$ cat src/rtl/row_by_vector_sched_pkg.sv
// -----------------------------------------------------------------------------
// rbv_sched_pkg
// Shared types and constants for the row_by_vector_sched sequencer.
//   - rbv_state_e : sequencer FSM state encoding
//   - RBV_DATA_W  : width of one dot-product result / operand element
//   - RBV_VEC_W   : width of one packed three-element row or vector operand
//   - rbv_clog2   : address-width helper, never returns less than 1
// -----------------------------------------------------------------------------
package rbv_sched_pkg;

  typedef enum logic [1:0] {
    IDLE  = 2'd0,
    ISSUE = 2'd1,
    DRAIN = 2'd2,
    FIN   = 2'd3
  } rbv_state_e;

  localparam int RBV_DATA_W = 32;
  localparam int RBV_VEC_W  = 96;

  // Ceiling log2 with a floor of 1 so a one-row memory still gets an address bit.
  function automatic int rbv_clog2(input int value);
    int width;
    width = 0;
    for (int i = 0; i < 31; i++) begin
      if ((1 << i) < value) width = i + 1;
    end
    if (width < 1) width = 1;
    return width;
  endfunction

endpackage

$ cat src/rtl/row_by_vector_sched_if.sv
// -----------------------------------------------------------------------------
// row_by_vector_sched_if
// Bundles the sequencer's control, row-memory, datapath and result-memory
// signals.
//   slave  : the sequencer side (takes start/n_rows/dp_result, drives the rest)
//   master : the surrounding system (CG controller, memories, datapath)
// Signals:
//   start, n_rows           run request and row count
//   row_rd_en, row_addr     row-memory read strobe and index
//   dp_result               result from the row_by_vector datapath
//   res_wr_en, res_addr,
//   res_data                result-memory write port
//   busy, done, err_start   status back to the controller
// -----------------------------------------------------------------------------
interface row_by_vector_sched_if
  import rbv_sched_pkg::*;
#(
  parameter int AW = 4
);

  logic                  start;
  logic [AW:0]           n_rows;
  logic                  row_rd_en;
  logic [AW-1:0]         row_addr;
  logic [RBV_DATA_W-1:0] dp_result;
  logic                  res_wr_en;
  logic [AW-1:0]         res_addr;
  logic [RBV_DATA_W-1:0] res_data;
  logic                  busy;
  logic                  done;
  logic                  err_start;

  modport slave (
    input  start, n_rows, dp_result,
    output row_rd_en, row_addr, res_wr_en, res_addr, res_data,
           busy, done, err_start
  );

  modport master (
    output start, n_rows, dp_result,
    input  row_rd_en, row_addr, res_wr_en, res_addr, res_data,
           busy, done, err_start
  );

endinterface

$ cat src/rtl/row_by_vector_sched_tag_pipe.sv
// -----------------------------------------------------------------------------
// rbv_tag_pipe
// Fixed-depth {valid, addr} delay line that follows each row through the
// memory read and the unstallable datapath, so the result index pops out in
// the same cycle as the matching result.
// Ports:
//   clk, rst_n            clock, asynchronous active-low clear of every stage
//   in_valid, in_addr     loaded into stage 0 each cycle
//   out_valid, out_addr   last stage (drives the result write port)
//   any_valid             some entry is still queued behind the last stage
// DEPTH must be at least 2.
// -----------------------------------------------------------------------------
module rbv_tag_pipe #(
  parameter int DEPTH = 17,
  parameter int AW    = 4
) (
  input  logic          clk,
  input  logic          rst_n,
  input  logic          in_valid,
  input  logic [AW-1:0] in_addr,
  output logic          out_valid,
  output logic [AW-1:0] out_addr,
  output logic          any_valid
);

  logic [DEPTH-1:0] valid_q;
  logic [AW-1:0]    addr_q [DEPTH];

  // Plain shift register; reset wipes every tag so in-flight results are dropped.
  always_ff @(posedge clk or negedge rst_n) begin
    if (!rst_n) begin
      valid_q <= '0;
      for (int i = 0; i < DEPTH; i++) addr_q[i] <= '0;
    end else begin
      valid_q[0] <= in_valid;
      addr_q[0]  <= in_addr;
      for (int i = 1; i < DEPTH; i++) begin
        valid_q[i] <= valid_q[i-1];
        addr_q[i]  <= addr_q[i-1];
      end
    end
  end

  assign out_valid = valid_q[DEPTH-1];
  assign out_addr  = addr_q[DEPTH-1];

  // The last stage is excluded: when only it holds a tag, that write is
  // happening now and the line is empty from the next cycle on, which lets
  // the sequencer finish exactly one cycle after the final write.
  assign any_valid = |valid_q[DEPTH-2:0];

endmodule

$ cat src/rtl/row_by_vector_sched.sv
// -----------------------------------------------------------------------------
// row_by_vector_sched
// Streams matrix rows 0..n-1 through the three-wide row_by_vector datapath,
// one row per cycle, and writes each result to the result memory at the
// matching row index. A tag delay line matches the read + datapath latency.
// Ports:
//   clk          system clock, rising edge
//   rst_n        asynchronous active-low reset
//   bus          row_by_vector_sched_if.slave (start/n_rows, row read port,
//                dp_result, result write port, busy/done/err_start)
//   perf_cycles  (only with RBV_SCHED_PERF_EN) busy-cycle count of last run
// Optional feature macro: RBV_SCHED_PERF_EN
// -----------------------------------------------------------------------------
module row_by_vector_sched
  import rbv_sched_pkg::*;
#(
  parameter int N_ROWS     = 12,
  parameter int RD_LATENCY = 1,
  parameter int DP_LATENCY = 16
) (
  input  logic                 clk,
  input  logic                 rst_n,
  row_by_vector_sched_if.slave bus
`ifdef RBV_SCHED_PERF_EN
  ,
  output logic [31:0]          perf_cycles
`endif
);

  localparam int          AW    = rbv_clog2(N_ROWS);
  localparam int          DEPTH = RD_LATENCY + DP_LATENCY;
  localparam logic [AW:0] N_MAX = (AW+1)'(N_ROWS);

  rbv_state_e    state_q;
  rbv_state_e    state_d;
  logic [AW-1:0] addr_q;
  logic [AW:0]   n_q;
  logic          accept;
  logic          issuing;
  logic          last_issue;
  logic          tag_valid;
  logic [AW-1:0] tag_addr;
  logic          tag_pending;

  assign accept     = (state_q == IDLE) && bus.start;
  assign issuing    = (state_q == ISSUE);
  assign last_issue = issuing && ({1'b0, addr_q} == (n_q - 1'b1));

  // State register.
  always_ff @(posedge clk or negedge rst_n) begin
    if (!rst_n) state_q <= IDLE;
    else        state_q <= state_d;
  end

  // Row counter and latched run length; the count is only taken on an
  // accepted start so rejected starts cannot disturb a run.
  always_ff @(posedge clk or negedge rst_n) begin
    if (!rst_n) begin
      addr_q <= '0;
      n_q    <= '0;
    end else if (accept) begin
      addr_q <= '0;
      n_q    <= (bus.n_rows > N_MAX) ? N_MAX : bus.n_rows;
    end else if (issuing) begin
      addr_q <= addr_q + 1'b1;
    end
  end

  // Next state and all bus outputs. Writes come straight from the tag line's
  // last stage; res_data is zeroed outside writes so idle and reset leave
  // every output at 0.
  always_comb begin
    state_d       = state_q;
    bus.row_rd_en = 1'b0;
    bus.row_addr  = '0;
    bus.done      = 1'b0;
    bus.busy      = (state_q != IDLE);
    bus.err_start = bus.start && (state_q != IDLE);
    bus.res_wr_en = tag_valid;
    bus.res_addr  = tag_valid ? tag_addr : '0;
    bus.res_data  = tag_valid ? bus.dp_result : '0;

    unique case (state_q)
      IDLE: begin
        if (bus.start) state_d = (bus.n_rows == '0) ? FIN : ISSUE;
      end
      ISSUE: begin
        bus.row_rd_en = 1'b1;
        bus.row_addr  = addr_q;
        if (last_issue) state_d = DRAIN;
      end
      DRAIN: begin
        if (!tag_pending) state_d = FIN;
      end
      FIN: begin
        bus.done = 1'b1;
        state_d  = IDLE;
      end
      default: state_d = IDLE;
    endcase
  end

  rbv_tag_pipe #(
    .DEPTH (DEPTH),
    .AW    (AW)
  ) u_tag_pipe (
    .clk       (clk),
    .rst_n     (rst_n),
    .in_valid  (issuing),
    .in_addr   (addr_q),
    .out_valid (tag_valid),
    .out_addr  (tag_addr),
    .any_valid (tag_pending)
  );

`ifdef RBV_SCHED_PERF_EN
  // Busy-cycle counter: restarts on each accepted start and holds after done.
  always_ff @(posedge clk or negedge rst_n) begin
    if (!rst_n)             perf_cycles <= '0;
    else if (accept)        perf_cycles <= '0;
    else if (state_q != IDLE) perf_cycles <= perf_cycles + 32'd1;
  end
`endif

endmodule

$ cat src/flat_wrapper.sv
// flat-port wrapper written by rule: the top's interface ports become plain ports
module row_by_vector_sched_flat import rbv_sched_pkg::*;
#(
  parameter int N_ROWS     = 12,
  parameter int RD_LATENCY = 1,
  parameter int DP_LATENCY = 16
)
  (clk, rst_n, bus_start, bus_n_rows, bus_dp_result, bus_row_rd_en, bus_row_addr, bus_res_wr_en, bus_res_addr, bus_res_data, bus_busy, bus_done, bus_err_start);
  row_by_vector_sched_if #(.AW((rbv_clog2(N_ROWS)))) bus_i ();
  input  logic clk;
  input  logic rst_n;
  input wire logic [$bits(bus_i.start)-1:0] bus_start;
  input wire logic [$bits(bus_i.n_rows)-1:0] bus_n_rows;
  input wire logic [$bits(bus_i.dp_result)-1:0] bus_dp_result;
  output wire logic [$bits(bus_i.row_rd_en)-1:0] bus_row_rd_en;
  output wire logic [$bits(bus_i.row_addr)-1:0] bus_row_addr;
  output wire logic [$bits(bus_i.res_wr_en)-1:0] bus_res_wr_en;
  output wire logic [$bits(bus_i.res_addr)-1:0] bus_res_addr;
  output wire logic [$bits(bus_i.res_data)-1:0] bus_res_data;
  output wire logic [$bits(bus_i.busy)-1:0] bus_busy;
  output wire logic [$bits(bus_i.done)-1:0] bus_done;
  output wire logic [$bits(bus_i.err_start)-1:0] bus_err_start;
  assign bus_i.start = bus_start;
  assign bus_i.n_rows = bus_n_rows;
  assign bus_i.dp_result = bus_dp_result;
  assign bus_row_rd_en = bus_i.row_rd_en;
  assign bus_row_addr = bus_i.row_addr;
  assign bus_res_wr_en = bus_i.res_wr_en;
  assign bus_res_addr = bus_i.res_addr;
  assign bus_res_data = bus_i.res_data;
  assign bus_busy = bus_i.busy;
  assign bus_done = bus_i.done;
  assign bus_err_start = bus_i.err_start;
  row_by_vector_sched #(.N_ROWS(N_ROWS), .RD_LATENCY(RD_LATENCY), .DP_LATENCY(DP_LATENCY)) u_core (.clk(clk), .rst_n(rst_n), .bus(bus_i));
endmodule
$ cat config.mk
export PLATFORM = ihp-sg13g2
export DESIGN_NAME = row_by_vector_sched_flat
export DESIGN_NICKNAME = d
export VERILOG_FILES = /design/src/rtl/row_by_vector_sched_pkg.sv /design/src/rtl/row_by_vector_sched_if.sv /design/src/rtl/row_by_vector_sched_tag_pipe.sv /design/src/rtl/row_by_vector_sched.sv /design/src/flat_wrapper.sv
export SDC_FILE = /design/constraint.sdc
export NUM_CORES = 1
export LEC_CHECK = 0
export BUFFER_PORTS_ARGS = -buffer_cell sg13g2_buf_1
export CAP_MARGIN = 40
export CORE_ASPECT_RATIO = 0.75
export CORE_UTILIZATION = 25
export DETAILED_ROUTE_END_ITERATION = 12
export PLACE_DENSITY_LB_ADDON = 0.05
export SKIP_CTS_REPAIR_TIMING = 1
export SLEW_MARGIN = 15
export SYNTH_ARGS = -nofsm -noshare
export SYNTH_HDL_FRONTEND = slang
export SYNTH_SLANG_ARGS = --single-unit
$ cat constraint.sdc
create_clock -name clk -period 2.4 [get_ports clk]
set_input_delay 0.12 -clock clk [delete_from_list [all_inputs] [get_ports clk]]
set_output_delay 0.12 -clock clk [all_outputs]
set_load 0.1 [all_outputs]
==> results of run 1 <==
## state kept, by name, indices dropped and copies added, names as in the netlist
| signal | count |
|---|---|
| u_core.addr_q | 4 |
| u_core.n_q | 4 |
| u_core.state_q | 2 |
| u_core.u_tag_pipe.addr_q | 64 |
| u_core.u_tag_pipe.out_addr | 4 |
| u_core.u_tag_pipe.valid_q | 17 |
## power groups by stage
stage | Sequential, W | Clock [W] | Combinational (W)
after global placement | 0.00325 | 0 | 0.00136
after floorplan | 0.00320 | 0 | 0.00111
final | 0.00321 | 0.00144 | 0.00134
after CTS | 0.00323 | 0.00148 | 0.00135
after global routing | 0.00327 | 0.00154 | 0.00142
after detailed placement | 0.00324 | 0 | 0.00135
## stage by stage
stage	util	cell area, µm²	setup slack, ns
3_5_place_dp	0.2862	6356	1.151
6_report	0.3202	7111	0.8602
4_1_cts	0.3202	7111	0.8216
2_1_floorplan	-	5646	1.094
3_3_place_gp	0.2862	6356	1.178
5_1_grt	0.3202	7111	0.7336
## worst min-delay path: cells and delay by family
kind                   cells  cell delay (ns)
buffers and inverters      2             0.10
AOI/OAI and AO/OA          1             0.06
## layout by cell type (no fill, tap or decap)
cell type	count
nor2b_1	4
a22oi_1	2
xnor2_1	1
inv_2	2
nor3_1	3
a21o_1	1
nand4_1	2
buf_8	1
nor4_1	7
and2_1	40
o21ai_1	8
nand2_1	3
nor2_1	8
dfrbpq_1	95
buf_16	16
nand2b_2	1
nand3_1	3
nand3b_1	1
buf_1	105
a221oi_1	1
nand2_2	1
a21oi_2	1
inv_1	9
nor2_2	1
a21oi_1	3
xor2_1	1
nand2b_1	1
## final timing paths
path	to	slack, ns	start
min in group asynchronous	u_core.u_tag_pipe.addr_q[64]	0.14	rst_n
max in group asynchronous	u_core.u_tag_pipe.valid_q[6]	1.56	rst_n
hold / removal	u_core.n_q[1]	0.03	bus_n_rows[1]
hold reg to reg	u_core.u_tag_pipe.addr_q[23]	0.19	u_core.u_tag_pipe.addr_q[27]
setup / recovery	bus_res_data[13]	0.86	u_core.u_tag_pipe.valid_q[16]
setup reg to reg	u_core.state_q[1]	1.34	u_core.addr_q[0]
## per-layer routing
metal / global-route usage / wire [µm] / share of wire / up-vias
Metal1: - / - / - / 978
Metal3: 0.07053 / 5088 / 0.59 / 4
Metal4: 0 / 12 / 0.0014 / 0
Metal5: 0 / 0 / 0 / -
Metal2: 0.07621 / 3491 / 0.41 / 818
## layout make-up
class,count,area [µm²],share of cell area
Clock inverter,1,5.443,0.0007655
Timing Repair Buffer,105,762.0,0.1072
Clock buffer,17,749.3,0.1054
Inverter,10,58.06,0.008165
Sequential cell,95,4654,0.6545
Multi-Input combinational cell,93,881.8,0.1240
## cells by family after synthesis
logic type / after synthesis / share of synthesized area
and+or+nand+nor: 75 / 0.1221
xor gates and xnor gates: 2 / 0.005141
DFF: 95 / 0.8242
buffers and inverters: 15 / 0.01960
AOI/OAI and AO/OA: 16 / 0.02891
==> impl_metrics.csv, run 1 <==
group,metric,value,unit
grt,groute.usage.overall,0.03667,
layout,final_layout_size_suffix_gt1_frac,0.07165,
power,sequentialPowerShare,0.536,
power,cellPowerDensity,842.9,nW/µm²
power,power.internal,0.004306,W
cts,cts_tree,"done",
synth,top_cells_by_area_in_the_synthesized_netlist,"dfrbpq_1 82%, and2_1 6.4%, nor4_1 1.3%",
drt,ant_nets,0,
drt,post-route-drc-count,0,
floorplanning,die_area,34440,µm²
floorplanning,dieWidth,208.5,µm
worst_setup_path,timing.critical_path.max_delay_family,"buffers and inverters",
worst_setup_path,crit_path_top_delay_cell,"buf_1",
synth,post-synth-top-count-cell,"dfrbpq_1",
power,worst_ir_drop_vdd,6.499,mV
grt,grt_antenna_before_repair,0,
sta,clock-skew-final,0.002691,ns
power,netSwitchingFraction,0.2814,
worst_setup_path,cp_common_cell,"buf_1",
worst_setup_path,critPathLaunchType,"flop",
synth,syn_inst,203,
sta,grt_setup_unrepaired,"false",
synth,mappedNetlistArea,5646,µm²
sta,period_share,0.6416,
sta,relSlewSlack,0.8235,
synth,synth_top_cells_by_count,"95 x dfrbpq_1, 40 x and2_1, 8 x inv_1, 8 x nor2_1, 8 x o21ai_1",
floorplanning,core.rowCount,34,
sta,min_period,1.540,ns
cts,cts_root_buf,"buf_8",
hold_path,hold-path-cell-count,3,
worst_setup_path,number_of_cells_on_the_critical_path,5,
place,routabilityCongestion,0.5227,
place,post_dp_hpwl,6602,µm
synth,synth_seq_area_share,0.8242,
power,power_frac_clock,0.240,
floorplanning,die_height,165.2,µm
worst_setup_path,setup.worst_path.end_class,"primary output",
grt,grt_start_max_net_pins,17,
synth,postSynthNetCount,243,
cts,cts_buffers,17,
worst_setup_path,worst_path_largest_cell_delay,0.35,ns
worst_setup_path,crit_path_cell_trace,"buf_1, buf_1, buf_1, and2_1, buf_1",
power,combinational_fraction_of_design_power,0.223,
grt,grt_pass1_vias,2077,
floorplanning,core-area,22210,µm²
sta,pins_over_their_fanout_limit,1,
layout,diode_insertion_count_for_antenna_repair,0,
drt,postRouteWirelength,8591,µm
worst_setup_path,timing.critical_path.arrival,1.42,ns
worst_setup_path,reg2regPathDepth,6,
drt,drt_iter0_drc,39,
sta,tightest_slew,0.4425,ns
sta,timing.hold.ws,0.02741,ns
cts,cts_max_path_buffers,2,
floorplanning,num_io_pins,85,
status,failing_checks,"max-fanout violations",
power,total_power,0.005993,W
layout,post_route_non_filler_standard_cell_count,321,
layout,final_net_count,362,
synth,library_cells_used_by_synthesis,26,
drt,wl_per_cell,26.76,µm
worst_setup_path,crit_required,2.28,ns
layout,synthToLayoutAreaGrowth,25.93,%
synth,synth-main-ff-cell,"dfrbpq_1",
floorplanning,tap_cells,0,
power,static-leakage-power,991.6,nW
synth,synth.yosys.warnings,1,
sta,fmaxAchievable,649.4,MHz
sta,final.setup.tns,0,ns
synth,postSynthRegisterBits,95,
worst_setup_path,critical_path_buf_inv_count,4,
place,dp.cells,303,
cts,tritoncts_num_sinks,95,
drt,drt-pass1-iter-count,4,
place,buffer_ports.inserted,84,
sta,setup_viol,0,
grt,grt_first_pass_wirelength,13620,µm
status,status,"finished with violations",
synth,synth_area_per_cell,27.81,µm²
synth,area_share_of_the_leading_cell_type_in_the_synthesized_netlist,0.8242,
cts,clock_latency_on_the_worst_skew_pair,0.29,ns
drt,total_number_of_vias,1800,
worst_setup_path,crit_path_max_fanout,8,
cts,cts_htree_levels,4,
sta,final-max-slew-violation-count,0,
power,p_switching,0.001687,W
synth,synth_top_area_cell,"dfrbpq_1",
layout,nFillCells,1411,
hold_path,hold_path_class,"in2reg",
drt,avgViaCountPerCell,5.607,
grt,grt_overflow_total,0,
cts,clkTransAtPathRegs,0.03,ns
floorplanning,floorplan.initialDensity,0.2542,
job,cap_viol_max_count,0,
worst_setup_path,timing_worst_setup_path_type,"reg2out",
sta,final-hold-violation-count,0,
Power figures use the tool's default switching activity.
==> inputs of run 2 (changes only) <==
--- a/config.mk
+++ b/config.mk
@@ -5,6 +5,7 @@
 export SDC_FILE = /design/constraint.sdc
 export NUM_CORES = 1
 export LEC_CHECK = 0
+export ABC_AREA = 1
 export BUFFER_PORTS_ARGS = -buffer_cell sg13g2_buf_1
 export CAP_MARGIN = 40
 export CORE_ASPECT_RATIO = 0.75
==> constraint.sdc (replaced) <==
create_clock -name clk -period 1.45 [get_ports clk]
set_input_delay 0.0725 -clock clk [delete_from_list [all_inputs] [get_ports clk]]
set_output_delay 0.0725 -clock clk [all_outputs]
set_load 0.1 [all_outputs]
==> run 2 against run 1 <==
- final area is 6.3% higher
- first-iteration DRC count is 18% higher
- non-clock buffer count is 4 higher
- highest routed layer unchanged
- core utilization is 1.3 points higher
- die area is 3.4% higher
- sequential cell count stayed put
- via count is 11% higher
- critical endpoint is now bus_res_data[1]
- cell count is 24% higher
- register-to-register slack worse by 0.85 ns
- the run ends with negative hold slack, max-fanout violations unresolved
- critical path depth stayed put
- synthesized cell count is 29% higher
==> impl_metrics.csv, run 2 <==
group,metric,value,unit
grt,grt_first_pass_wirelength,13800,µm
place,dp.cells,367,
synth,synth.yosys.warnings,1,
drt,detailroute.wirelength.metal3,4717,µm
worst_setup_path,worstReg2RegStart,"u_core.state_q[1]",
worst_setup_path,timing_worst_setup_path_type,"reg2out",
worst_setup_path,critPathLaunchType,"flop",
sta,min_period,1.278,ns
sta,clock-skew-final,0.01249,ns
hold_path,whs_endpoint,"u_core.n_q[0]",
layout,biggestRegsByFlops,"u_core.u_tag_pipe.addr_q x64, u_core.u_tag_pipe.valid_q x17",
cts,tritoncts_num_sinks,95,
synth,main_combinational_cell_family_by_area_after_synthesis,"simple AND/OR/NAND/NOR gates",
power,cellPowerDensity,1328,nW/µm²
floorplanning,num_io_pins,85,
worst_setup_path,r2r-end,"u_core.state_q[1]",
worst_setup_path,timing.critical_path.arrival,1.21,ns
worst_setup_path,timing.critical_path.max_delay_family,"buffers and inverters",
worst_setup_path,crit_required,1.38,ns
layout,max_flop_register,"u_core.u_tag_pipe.addr_q",
sta,final.setup.tns,0,ns
sta,grt_setup_unrepaired,"false",
drt,drt_iter0_drc,46,
cts,cts_max_path_buffers,2,
cts,clock_latency_on_the_worst_skew_pair,0.30,ns
synth,synth-simple-area-share,0.1280,
job,cap_viol_max_count,0,
worst_setup_path,crit_path_max_fanout,8,
grt,grt_pass1_vias,2147,
layout,design_area,7555,µm²
worst_setup_path,crit_path_top_delay_cell,"buf_1",
drt,postRouteWirelength,8701,µm
sta,final-hold-violation-count,2,
layout,post_route_non_filler_standard_cell_count,399,
floorplanning,dieWidth,212.1,µm
worst_setup_path,reg2regPathDepth,6,
floorplanning,tap_cells,0,
worst_setup_path,r2r_setup_slk,0.49,ns
cts,cts_root_buf,"buf_8",
worst_setup_path,setup.worst_path.end_class,"primary output",
power,total_power,0.01004,W
worst_setup_path,worst_path_largest_cell_delay,0.34,ns
synth,mappedNetlistArea,5882,µm²
drt,post-route-drc-count,0,
status,status,"finished with violations",
sta,setup_viol,0,
drt,drt-pass1-iter-count,4,
synth,synth_area_per_cell,22.45,µm²
hold_path,hold_path_class,"in2reg",
sta,pins_over_their_fanout_limit,1,
grt,groute.usage.overall,0.03503,
floorplanning,core.rowCount,34,
drt,detailroute.wirelength.metal4,26,µm
layout,synthToLayoutAreaGrowth,28.44,%
drt,routedLengthmetal2,3956,µm
hold_path,worstHoldStart,"bus_n_rows[0]",
place,routabilityCongestion,0.5109,
sta,final-max-slew-violation-count,0,
layout,diode_insertion_count_for_antenna_repair,0,
drt,avgViaCountPerCell,5.005,
synth,library_cells_used_by_synthesis,18,
layout,final_net_count,426,
cts,cts_tree,"done",
power,worst_ir_drop_vdd,13.71,mV
place,dpl-instance-area,6699,µm²
floorplanning,floorplan.initialDensity,0.2591,
power,static-leakage-power,991.3,nW
cts,cts_buffers,17,
synth,synth_compound_gate_area_share,0.02159,
grt,grt_start_max_net_pins,17,
worst_setup_path,critical_path_buf_inv_count,4,
synth,area_share_of_the_leading_cell_type_in_the_synthesized_netlist,0.7912,
sta,period_share,0.8816,
drt,wl_per_cell,21.81,µm
cts,clkTransAtPathRegs,0.03,ns
status,failing_checks,"negative hold slack, max-fanout violations",
layout,final_cell_mix,"96 x buf_1, 94 x dfrbpq_1, 55 x nand2_1",
synth,synthXorXnorAreaFrac,0.004935,
sta,relSlewSlack,0.8279,
floorplanning,core-area,22700,µm²
hold_path,hold-path-cell-count,3,
grt,grt_antenna_before_repair,0,
place,post_dp_hpwl,6665,µm
sta,timing.hold.ws,-0.009782,ns
cts,cts_htree_levels,4,
synth,postSynthNetCount,302,
sta,tightest_slew,0.4314,ns
floorplanning,die_area,35600,µm²
sta,fmaxAchievable,782.3,MHz
layout,final_layout_size_suffix_gt1_frac,0.1378,
synth,yosys-mux-area-fraction,0,
floorplanning,die_height,167.8,µm
synth,postSynthRegisterBits,95,
synth,synth_top_area_cell,"dfrbpq_1",
grt,grt_overflow_total,0,
worst_setup_path,cp_common_cell,"buf_1",
synth,synth_seq_area_share,0.7912,
drt,ant_nets,0,
worst_setup_path,crit_path_cell_trace,"buf_2, buf_1, nand2_1, inv_1, buf_1",
layout,mostFrequentLayoutCell,"buf_1",
drt,total_number_of_vias,1997,
synth,post-synth-top-count-cell,"dfrbpq_1",
synth,synth_top_cells_by_count,"95 x dfrbpq_1, 55 x nand2_1, 48 x inv_1",
synth,top_cells_by_area_in_the_synthesized_netlist,"dfrbpq_1 79%, nand2_1 6.8%, inv_1 4.4%",
layout,largest_register_ffs,64,
place,buffer_ports.inserted,84,
synth,synth-main-ff-cell,"dfrbpq_1",
synth,syn_inst,262,
run 2: worst max path at each step:
stage	startpoint	end	slack, ns	cells past startpoint
floorplan	u_core.state_q[0]	u_core.addr_q[3]	-0.06	7
finish	u_core.u_tag_pipe.valid_q[16]	bus_res_data[1]	0.17	5
CTS	u_core.u_tag_pipe.valid_q[16]	bus_res_data[19]	0.12	6
global placement	u_core.u_tag_pipe.valid_q[16]	bus_res_data[19]	0.49	6
global route	u_core.u_tag_pipe.valid_q[16]	bus_res_data[19]	0.04	6
detailed placement	u_core.u_tag_pipe.valid_q[16]	bus_res_data[19]	0.45	6
run 2: area by class of cell:
cell class / count / area (µm²)
Timing Repair Buffer: 109 / 840.1
Clock inverter: 1 / 5.443
Fill cell: 1455 / 15150
Sequential cell: 95 / 4656
Clock buffer: 31 / 851.0
Multi-Input combinational cell: 112 / 912.6
Inverter: 51 / 290.3
run 2: worst register-to-register path: cells and delay by family, from the launching register on:
kind / cells / stage delay, ns
DFF: 1 / 0.26
and+or+nand+nor: 5 / 0.47
AOI/OAI and AO/OA: 1 / 0.11
run 2: logic make-up after synthesis:
group	Yosys count
AO/OA/AOI/OAI	14
buffers and inverters	55
XOR/XNOR	2
AND/OR/NAND/NOR	96
flip-flops	95
run 2: metal layers:
metal   track usage  vias up  part of all wire
Metal2      0.07187      863              0.45
Metal4            0        0            0.0030
Metal3      0.06806        2              0.54
Metal1            -     1132                 -
Metal5            0        -                 0
run 2: report_power, final:
group,total (W),internal (W),switching (W)
clock,0.00253,0.00176,0.000768
combinational,0.00221,0.000464,0.00174
sequential,0.00530,0.00508,0.000222
total,0.0100,0.00730,0.00273
run 2: through the flow:
stage	util	worst slack [ns]
3_3_place_gp	0.2951	0.4912
3_5_place_dp	0.2951	0.4496
6_report	0.3328	0.1717
5_1_grt	0.3328	0.04041
2_1_floorplan	-	-0.05942
4_1_cts	0.3328	0.1240
==> inputs of run 3 (changes only) <==
==> constraint.sdc (replaced) <==
create_clock -name clk -period 1.2 [get_ports clk]
set_input_delay 0.06 -clock clk [delete_from_list [all_inputs] [get_ports clk]]
set_output_delay 0.06 -clock clk [all_outputs]
set_load 0.1 [all_outputs]
==> run 3 against run 2 <==
- the flow finishes with violations (max-fanout violations)
- die area unchanged
- highest routed layer unchanged
- setup slack got worse by 0.057 ns
- clock skew decreased by 0.0098 ns
- sequential cell count unchanged
==> impl_metrics.csv, run 3 (synthesis gave the netlist of run 2 again) <==
group,metric,value,unit
status,status,"finished with violations",
status,failing_checks,"max-fanout violations",
layout,postLayoutCoreUtil,0.3566,
drt,postRouteWirelength,8972,µm
cts,clkTransAtPathRegs,0.03,ns
floorplanning,core-area,22700,µm²
cts,tritoncts_num_sinks,95,
sta,setup_viol,0,
floorplanning,core.rowCount,34,
place,place_worst_setup_slack,0.2286,ns
floorplanning,dieWidth,212.1,µm
sta,min_period,1.085,ns
place,buffer_ports.inserted,84,
sta,final.setup.worst_slack,0.1147,ns
worst_setup_path,crit_path_max_fanout,7,
sta,clock-skew-final,0.002643,ns
layout,max_flop_register,"u_core.u_tag_pipe.addr_q",
drt,drt-pass1-iter-count,4,
layout,largest_register_ffs,64,
power,total_power,0.01249,W
layout,biggestRegsByFlops,"u_core.u_tag_pipe.addr_q x64, u_core.u_tag_pipe.valid_q x17",
sta,fmaxAchievable,921.4,MHz
drt,post-route-drc-count,0,
cts,cts_buffers,17,
cts,clock_latency_on_the_worst_skew_pair,0.29,ns
grt,grt_antenna_before_repair,0,
power,cellPowerDensity,1543,nW/µm²
drt,ant_nets,0,
hold_path,hold_path_class,"in2reg",
layout,final_layout_size_suffix_gt1_frac,0.2993,
sta,final-max-slew-violation-count,0,
worst_setup_path,setup.worst_path.end_class,"primary output",
sta,period_share,0.9044,
cts,cts_htree_levels,4,
grt,groute.usage.overall,0.03604,
sta,pins_over_their_fanout_limit,1,
floorplanning,floorplan.initialDensity,0.2591,
grt,grt_pass1_vias,2152,
layout,diode_insertion_count_for_antenna_repair,0,
floorplanning,num_io_pins,85,
layout,mostFrequentLayoutCell,"dfrbpq_1",
layout,final_net_count,428,
layout,design_area,8096,µm²
cts,cts_max_path_buffers,2,
worst_setup_path,critPathLaunchType,"flop",
grt,grt_overflow_total,0,
drt,avgViaCountPerCell,4.990,
place,routabilityCongestion,0.5102,
sta,relSlewSlack,0.8299,
worst_setup_path,timing.critical_path.arrival,1.03,ns
floorplanning,tap_cells,0,
worst_setup_path,crit_required,1.14,ns
place,dpl-instance-area,7187,µm²
floorplanning,die_height,167.8,µm
floorplanning,die_area,35600,µm²
power,static-leakage-power,979.9,nW
grt,grt_start_max_net_pins,17,
drt,wl_per_cell,22.37,µm
sta,final-hold-violation-count,0,
cts,cts_tree,"done",
power,worst_ir_drop_vdd,21.51,mV
sta,final.setup.tns,0,ns
cts,cts_root_buf,"buf_8",
drt,total_number_of_vias,2001,
layout,synthToLayoutAreaGrowth,37.63,%
job,cap_viol_max_count,0,
drt,drt_iter0_drc,48,
place,post_dp_hpwl,6862,µm
worst_setup_path,timing_worst_setup_path_type,"reg2out",
layout,final_cell_mix,"93 x dfrbpq_1, 62 x buf_1, 55 x nand2_1",
grt,grt_first_pass_wirelength,14230,µm
sta,tightest_slew,0.4264,ns
## run 3: area by class of cell
type,instances,area (µm²)
flip-flops and latches,95,4658
repair buffers,111,1325
inverters,51,344.7
multi-input cells,112,912.6
clock inverters,1,5.443
clock buffers,31,851.0
fillers,1404,14610
## run 3: path summary, 6_finish.rpt
| check | slack [ns] | end | start | depth (start not counted) |
|---|---|---|---|---|
| max in group asynchronous | 0.56 | u_core.u_tag_pipe.addr_q[46] | rst_n | 4 |
| min reg2reg | 0.19 | u_core.u_tag_pipe.addr_q[21] | u_core.u_tag_pipe.addr_q[25] | 0 |
| min | 0.02 | u_core.n_q[3] | bus_n_rows[3] | 3 |
| max | 0.11 | bus_res_data[4] | u_core.u_tag_pipe.valid_q[16] | 5 |
| max reg2reg | 0.26 | u_core.state_q[1] | u_core.state_q[1] | 6 |
| min in group asynchronous | 0.21 | u_core.state_q[0] | rst_n | 1 |
## run 3: stage by stage
| step | hold WS, ns | cells |
|---|---|---|
| 4_1_cts | -0.04526 | 399 |
| 3_5_place_dp | 0.1842 | 367 |
| 5_1_grt | 0.01698 | 401 |
| 6_report | 0.02020 | 401 |
| 3_3_place_gp | 0.1837 | 365 |
| 2_1_floorplan | 0.1570 | 262 |
## run 3: worst max-delay path, cell delays in order (launching register included)
cell	delay (ns)
dfrbpq_2	0.22
buf_2	0.11
buf_1	0.13
nand2_1	0.08
inv_2	0.03
buf_4	0.16
## run 3: layer usage
layer   routed length [µm]  up-vias  global-route usage  share of wire
Metal1                   -     1129                   -              -
Metal2                4415      866             0.08157           0.49
Metal3                4531        6             0.06410           0.51
Metal4                  25        0                   0         0.0028
Metal5                   0        -                   0              0
## run 3: power by group
part / internal [W] / switching (W) / total (W)
Clock: 0.00213 / 0.000923 / 0.00305
Combinational: 0.000852 / 0.00217 / 0.00302
Sequential: 0.00614 / 0.000279 / 0.00642
